File: config.mk
export PLATFORM = asap7
export DESIGN_NAME = mux_8_1_rr_sched_v
export DESIGN_NICKNAME = d
export VERILOG_FILES = /design/src/rtl/mux_8_1_rr_sched_v_pkg.sv /design/src/rtl/mux_8_1_rr_sched_v_mux.sv /design/src/rtl/mux_8_1_rr_sched_v.sv
export SDC_FILE = /design/constraint.sdc
export NUM_CORES = 1
export LEC_CHECK = 0
export ABC_AREA = 1
export ABC_CLOCK_PERIOD_IN_PS = 1010
export BUFFER_PORTS_ARGS = -buffer_cell BUFx2_ASAP7_75t_R
export CAP_MARGIN = 25
export CORE_ASPECT_RATIO = 1.5
export CORE_UTILIZATION = 35
export CORNER = WC
export CTS_CLUSTER_SIZE = 8
export DETAILED_ROUTE_END_ITERATION = 7
export MAX_ROUTING_LAYER = M5
export PLACE_DENSITY_LB_ADDON = 0.3
export SLEW_MARGIN = 15
export SYNTH_ARGS = -nofsm -noshare
export SYNTH_HDL_FRONTEND = slang
export SYNTH_SLANG_ARGS = --single-unit
File: constraint.sdc
# times in ps, capacitances in fF
create_clock -name i_clk -period 1010 [get_ports i_clk]
set_input_delay 303 -clock i_clk [delete_from_list [all_inputs] [get_ports i_clk]]
set_output_delay 303 -clock i_clk [all_outputs]
set_load 1 [all_outputs]
File: src/rtl/mux_8_1_rr_sched_v_pkg.sv
// Shared constants, state encoding and round-robin winner search for the
// 8-requester channel scheduler.
package mux_8_1_rr_sched_v_pkg;

  localparam int unsigned SEL_W = 3;
  localparam int unsigned N_REQ = 8;
  localparam int unsigned CNT_W = 4;

  localparam logic [0:0] ST_IDLE  = 1'b0;
  localparam logic [0:0] ST_GRANT = 1'b1;

  typedef struct packed {
    logic             found;
    logic [SEL_W-1:0] idx;
  } win_t;

  // Search ptr+1, ptr+2, ... ptr with natural 3-bit wrap; ptr itself is last.
  function automatic win_t next_winner(input logic [N_REQ-1:0] req,
                                       input logic [SEL_W-1:0] ptr);
    win_t             w;
    logic [SEL_W-1:0] idx;
    w = '0;
    for (int i = 1; i <= int'(N_REQ); i++) begin
      idx = ptr + SEL_W'(i);
      if (!w.found && req[idx]) begin
        w.found = 1'b1;
        w.idx   = idx;
      end
    end
    return w;
  endfunction

endpackage

File: src/rtl/mux_8_1_rr_sched_v_mux.sv
// Behavioural 8:1 single-bit mux with enable; output is 0 when disabled.
module MUX_8_1_v__behavior
  import mux_8_1_rr_sched_v_pkg::*;
(
  input  logic             i_en,
  input  logic [N_REQ-1:0] i_code,
  input  logic [SEL_W-1:0] i_sel,
  output logic             o_f
);

  assign o_f = i_en ? i_code[i_sel] : 1'b0;

endmodule

File: src/rtl/mux_8_1_rr_sched_v.sv
// Round-robin scheduler granting one of eight requesters the shared 8:1 mux
// channel for bursts of at most BURST_LEN cycles.
module mux_8_1_rr_sched_v
  import mux_8_1_rr_sched_v_pkg::*;
#(
  parameter int unsigned BURST_LEN = 4
) (
  input  logic             i_clk,
  input  logic             i_rst,
  input  logic             i_en,
  input  logic [N_REQ-1:0] i_req,
  input  logic [N_REQ-1:0] i_code,
  output logic [N_REQ-1:0] o_gnt,
  output logic [SEL_W-1:0] o_sel_code,
  output logic             o_busy,
  output logic             o_f
);

  localparam logic [CNT_W-1:0] CNT_LAST = CNT_W'(BURST_LEN - 1);

  logic [0:0]       state_q, state_d;
  logic [SEL_W-1:0] ptr_q, ptr_d;
  logic [SEL_W-1:0] sel_q, sel_d;
  logic [CNT_W-1:0] cnt_q, cnt_d;
  logic [N_REQ-1:0] gnt_q, gnt_d;
  logic             mux_f;
  win_t             win;

  // In GRANT ptr_q always equals the owner, so one search covers both the
  // first grant from IDLE and the hand-off starting at owner+1.
  assign win = next_winner(i_req, ptr_q);

  always_comb begin
    // NOTE: every next-state signal gets a default first so no path infers a latch.
    state_d = state_q;
    ptr_d   = ptr_q;
    sel_d   = sel_q;
    cnt_d   = cnt_q;
    gnt_d   = gnt_q;
    unique case (state_q)
      ST_IDLE: begin
        if (i_en && win.found) begin
          state_d        = ST_GRANT;
          ptr_d          = win.idx;
          sel_d          = win.idx;
          cnt_d          = '0;
          gnt_d          = '0;
          gnt_d[win.idx] = 1'b1;
        end
      end
      default: begin
        if (i_en && i_req[sel_q] && (cnt_q < CNT_LAST)) begin
          cnt_d = cnt_q + 1'b1;
        end else if (i_en && win.found) begin
          // Owner's own request is searched last, so it is re-granted only
          // when nobody else is waiting at burst expiry.
          ptr_d          = win.idx;
          sel_d          = win.idx;
          cnt_d          = '0;
          gnt_d          = '0;
          gnt_d[win.idx] = 1'b1;
        end else begin
          state_d = ST_IDLE;
          cnt_d   = '0;
          gnt_d   = '0;
        end
      end
    endcase
  end

  // NOTE: sequential state uses non-blocking assignments only, so every flop
  // samples the pre-edge values computed above.
  always_ff @(posedge i_clk or posedge i_rst) begin
    if (i_rst) begin
      state_q <= ST_IDLE;
      ptr_q   <= '1;
      sel_q   <= '0;
      cnt_q   <= '0;
      gnt_q   <= '0;
    end else begin
      state_q <= state_d;
      ptr_q   <= ptr_d;
      sel_q   <= sel_d;
      cnt_q   <= cnt_d;
      gnt_q   <= gnt_d;
    end
  end

  assign o_gnt      = gnt_q;
  assign o_sel_code = sel_q;
  assign o_busy     = (state_q == ST_GRANT);

  MUX_8_1_v__behavior u_mux (
    .i_en   (o_busy),
    .i_code (i_code),
    .i_sel  (sel_q),
    .o_f    (mux_f)
  );

  assign o_f = mux_f & o_busy;

endmodule

# == After elaboration in Yosys (flattened, before gate mapping) ==
# Cells that the tools add are included.
# word_totals
register_bits,19
input_bits,19
wordCells,94
output_inout_bits,13
# op_classes
bitwise_logic,1
n_lt_le_gt_ge,12
n_mux,47
eq_ne,1
n_addsub,8
reduce_logical,20
# op_table
cell,count
2-to-1 mux 4 bit,11
< comparator 3 x 4 -> 1 bit (second input constant),10
2-to-1 mux 8 bit,4
binary-select mux 1 bit (select 3 bit),10
2-to-1 mux 3 bit,6
2-to-1 mux 1 bit,15
adder 3 bit (second input constant),4
logical AND 1 bit,11
zero test 1 bit,7
adder 3 x 2 -> 3 bit (second input constant),2
adder 4 x 1 -> 4 bit (second input constant),1
< comparator 4 x 2 -> 1 bit (second input constant),1
adder 3 x 1 -> 3 bit (second input constant),1
demux 1 bit (select 3 bit),1
greater-or-equal comparator 3 x 1 -> 1 bit (second input constant),1
inequality test 2 bit (second input constant),1
AND reduction 2 bit,1
nonzero test 2 bit,1
AND 1 bit,1

# == Longest topological paths before layout ==
# Gate-level depths: netlist of run 1.
# depth
word_depth,32
depth_mapped,17

# == Modules after synthesis ==
# A second synthesis of run 1 with hierarchy kept.
# hier_totals
hier_cells,270
hier_area_um2,31.187
# by_module_without_submodules
module,n_inst,cells_per_inst,area_per_inst_um2,seq_area_each_um2
mux_8_1_rr_sched_v,1,251,29.014,6.444
MUX_8_1_v__behavior,1,19,2.172,0.000

# == Worst setup path after synthesis of run 1 ==
# Ideal clock, no wire load.
# synth_timing
kind,input to register
startpoint,input port i_req[6]
endpoint,"register gnt_q[1], in the netlist o_gnt[1]"
slack_ps,226.6
path_buffers,0
t_arrival_ps,745.0
cell_stages,14
path_cell_list,INVx1 NOR2x2 NOR2x1 NOR2x1 OAI21x1 NAND2x2 NOR2x2 NAND3x2 NOR3x2 NAND2x2 OAI21x1 NOR2x2 NAND2x2 OAI21x1
# synth_via
elab_chain_len,31
# synth_lines
element,line_no,text
"start, declared",mux_8_1_rr_sched_v.sv:11,"input logic [N_REQ-1:0] i_req,"
binary-select mux 1 bit (select 3 bit),mux_8_1_rr_sched_v_pkg.sv:25,if (!w.found && req[idx]) begin
2-to-1 mux 1 bit (not written as such),mux_8_1_rr_sched_v_pkg.sv:25,
2-to-1 mux 4 bit,mux_8_1_rr_sched_v_pkg.sv:25,
zero test 1 bit,mux_8_1_rr_sched_v_pkg.sv:25,
logical AND 1 bit,mux_8_1_rr_sched_v_pkg.sv:25,
2-to-1 mux 4 bit,mux_8_1_rr_sched_v_pkg.sv:25,
zero test 1 bit,mux_8_1_rr_sched_v_pkg.sv:25,
logical AND 1 bit,mux_8_1_rr_sched_v_pkg.sv:25,
(+15 left out),-,
2-to-1 mux 4 bit,mux_8_1_rr_sched_v_pkg.sv:25,
< comparator 3 x 4 -> 1 bit (not written as such) or greater-or-equal comparator 3 x 1 -> 1 bit (tied branches),"mux_8_1_rr_sched_v.sv:48, mux_8_1_rr_sched_v.sv:61",
logical AND 1 bit (not written as such),"mux_8_1_rr_sched_v.sv:48, mux_8_1_rr_sched_v.sv:61",
2-to-1 mux 1 bit (not written as such),"mux_8_1_rr_sched_v.sv:48, mux_8_1_rr_sched_v.sv:61",
demux 1 bit (select 3 bit),"mux_8_1_rr_sched_v.sv:48, mux_8_1_rr_sched_v.sv:61",
2-to-1 mux 8 bit,mux_8_1_rr_sched_v.sv:54,end else if (i_en && win.found) begin
2-to-1 mux 8 bit,mux_8_1_rr_sched_v.sv:52,if (i_en && i_req[sel_q] && (cnt_q < CNT_LAST)) begin
2-to-1 mux 8 bit,mux_8_1_rr_sched_v.sv:40,unique case (state_q)
"end signal, assigned",mux_8_1_rr_sched_v.sv:85,gnt_q <= gnt_d;
"end, declared",mux_8_1_rr_sched_v.sv:25,"logic [N_REQ-1:0] gnt_q, gnt_d;"
# Several ways; a longest one is shown, not always the timed one. The select of a mux whose other input is x is not followed.
# A chain may end at the register's enable or synchronous reset.

# == Worst setup path in the final report of run 1 ==
# layout_timing
startpoint,register ptr_q[0]
endpoint,register ptr_q[1]
# layout_via
elab_chain_len,29
# layout_lines
element,line_no,text
"start, declared",mux_8_1_rr_sched_v.sv:22,"logic [SEL_W-1:0] ptr_q, ptr_d;"
"start signal, assigned",mux_8_1_rr_sched_v.sv:82,ptr_q <= ptr_d;
adder 3 x 1 -> 3 bit,mux_8_1_rr_sched_v_pkg.sv:24,idx = ptr + SEL_W'(i);
binary-select mux 1 bit (select 3 bit),mux_8_1_rr_sched_v_pkg.sv:25,
2-to-1 mux 1 bit (not written as such),mux_8_1_rr_sched_v_pkg.sv:25,
2-to-1 mux 4 bit,mux_8_1_rr_sched_v_pkg.sv:25,
zero test 1 bit,mux_8_1_rr_sched_v_pkg.sv:25,
logical AND 1 bit,mux_8_1_rr_sched_v_pkg.sv:25,
2-to-1 mux 4 bit,mux_8_1_rr_sched_v_pkg.sv:25,
zero test 1 bit,mux_8_1_rr_sched_v_pkg.sv:25,
(+13 left out),-,
2-to-1 mux 4 bit,mux_8_1_rr_sched_v_pkg.sv:25,
zero test 1 bit,mux_8_1_rr_sched_v_pkg.sv:25,
logical AND 1 bit,mux_8_1_rr_sched_v_pkg.sv:25,
2-to-1 mux 4 bit (*),mux_8_1_rr_sched_v_pkg.sv:25,
logical AND 1 bit,"mux_8_1_rr_sched_v.sv:42, mux_8_1_rr_sched_v.sv:54",
2-to-1 mux 3 bit (*),"mux_8_1_rr_sched_v.sv:42, mux_8_1_rr_sched_v.sv:54",
2-to-1 mux 3 bit,mux_8_1_rr_sched_v.sv:52,
2-to-1 mux 3 bit (*),mux_8_1_rr_sched_v.sv:40,
# Mark *: on every way between the ends. The rest lies on a longest branch, timed or not. The select of a mux whose other input is x is not followed.

==> results.json, run 1 <==
{
  "start_kind": "flop",
  "critPathMaxFanout": 23,
  "synth_area_um2": 32.97,
  "cts_root_buffer": "BUFx4",
  "tns_ps": 0,
  "h-tree-depth": 1,
  "grt_use_m4_pct": 0.3542,
  "insertion_delay_ps": 72,
  "postCtsSetupRepairBufs": 0,
  "ctsHoldBuffers": 0,
  "max_freq_mhz": 1225,
  "worstPathArrival_ps": 855,
  "grt-ovfl-total": 0,
  "grt_pass1_wl_um": 1065,
  "synth_compound_area_share_pct": 33.66,
  "grt_pass1_vias": 2387,
  "slew_viol_final": 0,
  "synth_comb_area_leader": "simple AND/OR/NAND/NOR gates",
  "ios": 32,
  "place.gp.congestion": 0.5925,
  "synth_fa_ha_area_share_pct": 0,
  "drtPass1Iterations": 3,
  "status": "finished clean",
  "maxSlewHeadroom_pct": 29.22,
  "wl_m3_um": 377,
  "fillers": 503,
  "synth_top_cell_by_area": "DFFASRHQNx1",
  "track_usage_pct": 7.593,
  "die_h_um": 13.89,
  "post-route-period-util_pct": 80.80,
  "core_area_um2": 91.53,
  "io_buffers": 31,
  "async_flop_share_pct": 100.0,
  "synthCells": 284,
  "hold_depth": 3,
  "routed-wl-m4_um": 20,
  "period_minus_slack_ps": 816.1,
  "wl_per_cell_um": 1.538,
  "place_hpwl_um": 568,
  "cts_buffers": 3,
  "die_w_um": 9.924,
  "finalHoldViolCount": 0,
  "final_cell_mix": "51 x OAI21x1, 42 x INVx1, 36 x NOR2x1",
  "wl_m2_um": 206,
  "ant_nets": 0,
  "cts_tree": "built",
  "skew_ps": 3.104,
  "synth_area_leaders": "DFFASRHQNx1 20%, OAI21x1 18%, NOR2x1 9.6%, NAND2x1 6.4%, AO21x1 5.8%",
  "yosysTopAreaCellShare_pct": 19.55,
  "crit_buf_inv": 2,
  "drc": 0,
  "cap_violations": 0,
  "finalSetupViolCount": 0,
  "r2r_cells": 14,
  "grt_max_degree": 24,
  "crit_cells": 14,
  "std_cell_rows": 43,
  "cp.required_ps": 1049,
  "yosys.area_share.simple_pct": 34.10,
  "synth_xor_area_share_pct": 2.477,
  "grt_busiest_layer": "M3",
  "cts_resized": 0,
  "final_layout_size_suffix_gt1_share_pct": 25.99,
  "ys_ff_latch": 17,
  "clk_pin_slew_worst_paths_ps": 30,
  "n_antenna_cell": 0,
  "cp_slowest_cell": "DFFASRHQNx1",
  "syn_avg_cell_area_um2": 0.1161,
  "crit_chain": "BUFx2 > NOR2x1 > XOR2x2 > INVx1 > OAI21x1 > NAND2x2 > NOR2x2 > NAND3x2 > NOR3x2 > NAND2x2 > OAI21x1 > NOR2x2 > OAI21x1 > OAI21x1",
  "critPathKind": "reg -> reg",
  "cts_buffer_depth": 2,
  "slowest_delay_ps": 128,
  "area_delta_synth_final_pct": 14.42,
  "critPathTopFamily": "simple AND/OR/NAND/NOR gates",
  "fin_nets": 347,
  "synth.distinct_cells": 30,
  "drt_iter0_drc": 30,
  "m2_usage_pct": 10.26,
  "synthFlopType": "DFFASRHQNx1",
  "detail_route.vias_per_cell": 5.729,
  "ys_seq_area_share_pct": 19.55,
  "cts.sinks": 17,
  "path_common_cell": "OAI21x1",
  "die_area_um2": 137.8,
  "m3_usage_pct": 14.89,
  "end_kind": "flop",
  "tightest_slew_ps": 226.5,
  "rsz0062_at_grt": "false",
  "yosys_warnings": 1,
  "start_util_pct": 36.01,
  "wl_um": 635,
  "hp-class": "reg -> reg",
  "via_count": 2366,
  "final_common_cell": "OAI21x1"
}
-- state kept, by name, summed over array words and instances, names as in the netlist --
name and flops:
cnt_q 2, o_busy 1, o_gnt 8, o_sel_code 3, ptr_q 3
-- through the flow --
step / utilization (%) / instances / worst slack [ps] / hold WS (ps) / cell area, um^2
after CTS: 41.21 / 413 / 194.8 / 95.42 / 37.72
after detailed placement: 40.65 / 409 / 147.4 / 95.50 / 37.21
after global routing: 41.21 / 413 / 163.7 / 99.04 / 37.72
after global placement: 40.65 / 409 / 156.5 / 94.24 / 37.21
final: 41.21 / 413 / 193.9 / 93.94 / 37.72
after floorplan: - / 300 / 226.6 / 93.22 / 33.67
-- routing by layer --
metal,vias up,part of all wire (%)
M4,34,3.1
M6,0,0
M2,1273,32
M7,-,0
M3,73,59
M1,986,-
M5,0,4.7
-- cell usage after synthesis (4+ instances only) --
library cell,n
OAI21x1,51
INVx1,42
NOR2x1,36
NAND2x1,24
AO21x1,22
DFFASRHQNx1,17
AOI21x1,15
AND2x2,12
OA21x2,11
NOR2x2,8
NAND3x1,7
BUFx6f,5
NAND2x2,5
NOR3x1,5
AND3x1,4
-- area by class of cell --
cell class | instances | area, um^2 | area share (%)
Multi-Input combinational cell | 212 | 23.15 | 61.38
Sequential cell | 17 | 6.444 | 17.09
Tap cell | 86 | 2.508 | 6.649
Timing Repair Buffer | 33 | 2.406 | 6.378
Inverter | 44 | 1.954 | 5.180
Tie cell | 17 | 0.7436 | 1.971
Clock buffer | 4 | 0.5103 | 1.353
-- path summary, 6_finish.rpt --
path	from	to	slack (ps)
min in group asynchronous	i_rst	o_sel_code[1]	284
max reg2reg	ptr_q[0]	ptr_q[1]	194
min reg2reg	o_gnt[7]	o_gnt[7]	94
min	o_gnt[7]	o_gnt[7]	94
max in group asynchronous	i_rst	ptr_q[0]	626
max	ptr_q[0]	ptr_q[1]	194
-- worst reg2reg max path: stages, from the launching register on --
cell         delay (ps)
DFFASRHQNx1         128
BUFx2               125
NOR2x1               49
XOR2x2               63
INVx1                35
OAI21x1              31
NAND2x2              45
NOR2x2               35
NAND3x2              44
NOR3x2               47
NAND2x2              30
OAI21x1              28
NOR2x2               56
OAI21x1              47
OAI21x1              20
-- cell families after synthesis --
family / count (synthesis)
and+or+nand+nor: 105
AOI/OAI and AO/OA: 102
buffers and inverters: 54
DFF: 17
xor gates and xnor gates: 5
other: 1
Power of run 1 is left out: the tool's default activity adds up to more than one toggle a clock period on the data nets, which glitch-free logic cannot reach.
==> run 2, diff against run 1 <==
ABC_CLOCK_PERIOD_IN_PS = 790   (was 1010)
clock period = 790 ps   (was 1010 ps; I/O delays follow)
==> run 2 against run 1 <==
Clock skew up 1.6 ps. Clock-buffer cell count unchanged. Core utilization up 0.80 points. Highest routed layer unchanged. Critical path depth unchanged. Final cell count up 2.2%. Flip-flop and latch count unchanged. Via count up 1.9%. Sequential share of layout area down 0.32 points. Setup slack worse by 110 ps. Die area unchanged.
==> results.json, run 2 (synthesized netlist as in run 1, its figures left out) <==
{
  "clk_pin_slew_worst_paths_ps": 31,
  "hold_depth": 3,
  "die_area_um2": 137.8,
  "grt-ovfl-total": 0,
  "via_count": 2410,
  "cap_violations": 0,
  "end_kind": "flop",
  "cts_resized": 0,
  "cts_tree": "built",
  "finalSetupViolCount": 0,
  "fin_cells": 422,
  "io_buffers": 31,
  "std_cell_rows": 43,
  "place_hpwl_um": 571.3,
  "cts_buffers": 3,
  "cts.sinks": 17,
  "wl_per_cell_um": 1.512,
  "fin_nets": 356,
  "max_freq_mhz": 1414,
  "post-route-period-util_pct": 89.50,
  "start_kind": "flop",
  "cts_buffer_depth": 2,
  "min_to": "o_gnt[3]",
  "core_area_um2": 91.53,
  "place.gp.congestion": 0.5742,
  "grt_pass1_vias": 2352,
  "min_from": "o_gnt[3]",
  "grt_pass1_wl_um": 1060,
  "tns_ps": 0,
  "tightest_slew_ps": 228.4,
  "worstPathArrival_ps": 749,
  "area_delta_synth_final_pct": 16.63,
  "n_antenna_cell": 0,
  "slew_viol_final": 0,
  "skew_ps": 4.680,
  "drc": 0,
  "final_layout_size_suffix_gt1_share_pct": 27.98,
  "h-tree-depth": 1,
  "drtPass1Iterations": 2,
  "final_cell_mix": "51 x OAI21x1, 42 x INVx1, 41 x BUFx2",
  "whs_ps": 93.22,
  "hp-class": "reg -> reg",
  "ant_nets": 0,
  "die_h_um": 13.89,
  "period_minus_slack_ps": 707.0,
  "path_common_cell": "OAI21x1",
  "rsz0062_at_grt": "false",
  "status": "finished clean",
  "drt_iter0_drc": 34,
  "finalHoldViolCount": 0,
  "cp_slowest_cell": "DFFASRHQNx1",
  "wl_um": 638,
  "track_usage_pct": 7.648,
  "postCtsSetupRepairBufs": 0,
  "grt_max_degree": 18,
  "dp_cells": 418,
  "critPathKind": "reg -> reg",
  "largest_reg_flops": 8,
  "cp-startpoint": "ptr_q[0]",
  "cts_root_buffer": "BUFx4",
  "rrSetupSlack_ps": 83,
  "r2r_cells": 14,
  "final_common_cell": "OAI21x1",
  "r2r-start": "ptr_q[0]",
  "die_w_um": 9.924,
  "cp.required_ps": 832,
  "rr_endpoint": "o_gnt[1]",
  "start_util_pct": 36.01,
  "ctsHoldBuffers": 0,
  "slowest_delay_ps": 152,
  "maxSlewHeadroom_pct": 28.64,
  "critPathMaxFanout": 10,
  "crit_chain": "BUFx2 > AND2x2 > NOR2x1 > NOR2x1 > OAI21x1 > NAND2x2 > NOR2x2 > NAND3x2 > NOR3x2 > BUFx2 > NAND3x1 > AOI21x1 > OAI21x1 > OAI21x1",
  "ios": 32,
  "detail_route.vias_per_cell": 5.711,
  "insertion_delay_ps": 74
}
-- run 2: changes by cell type in the layout (fill, tap and decap cells not counted), sizes merged --
cell / change
BUF: +9
-- run 2: worst max path at each step --
stage          slack (ps)  cells after the start        to
2_1_floorplan          73                     14  o_gnt[1]
3_3_place_gp           32                     15  o_gnt[1]
3_5_place_dp           25                     15  o_gnt[1]
4_1_cts                74                     14  o_gnt[1]
5_1_grt                47                     14  o_gnt[0]
6_report               83                     14  o_gnt[1]
-- run 2: critical path: cells and delay by family, from the launching register on --
family | cells | cell delay (ps)
and+or+nand+nor | 8 | 226
AOI/OAI and AO/OA | 4 | 167
DFF | 1 | 152
buffers and inverters | 2 | 123
-- run 2: cell type report --
cell class | instances | area, um^2
multi-input combinational | 212 | 23.15
timing repair buffer | 42 | 3.135
sequential | 17 | 6.444
tie | 17 | 0.7436
tap | 86 | 2.508
clock buffer | 4 | 0.5103
inverter | 44 | 1.954
fill | 491 | 53.09
-- run 2: routing by layer --
layer | GRT usage (%) | vias to the layer above | routed length (um)
M1 | - | 1004 | -
M2 | 10.61 | 1311 | 208
M3 | 14.49 | 67 | 380
M4 | 0.4427 | 28 | 18
M5 | 2.342 | 0 | 30
M6 | - | 0 | 0
M7 | - | - | 0
-- run 2: per-stage QoR --
stage / cell area [um^2] / worst slack [ps] / utilization, %
4_1_cts: 38.45 / 74.21 / 42.00
2_1_floorplan: 33.67 / 72.61 / -
3_3_place_gp: 37.94 / 31.61 / 41.45
5_1_grt: 38.45 / 47.21 / 42.00
6_report: 38.45 / 82.97 / 42.00
3_5_place_dp: 37.94 / 24.71 / 41.45
Power of run 2 is left out for the same reason.
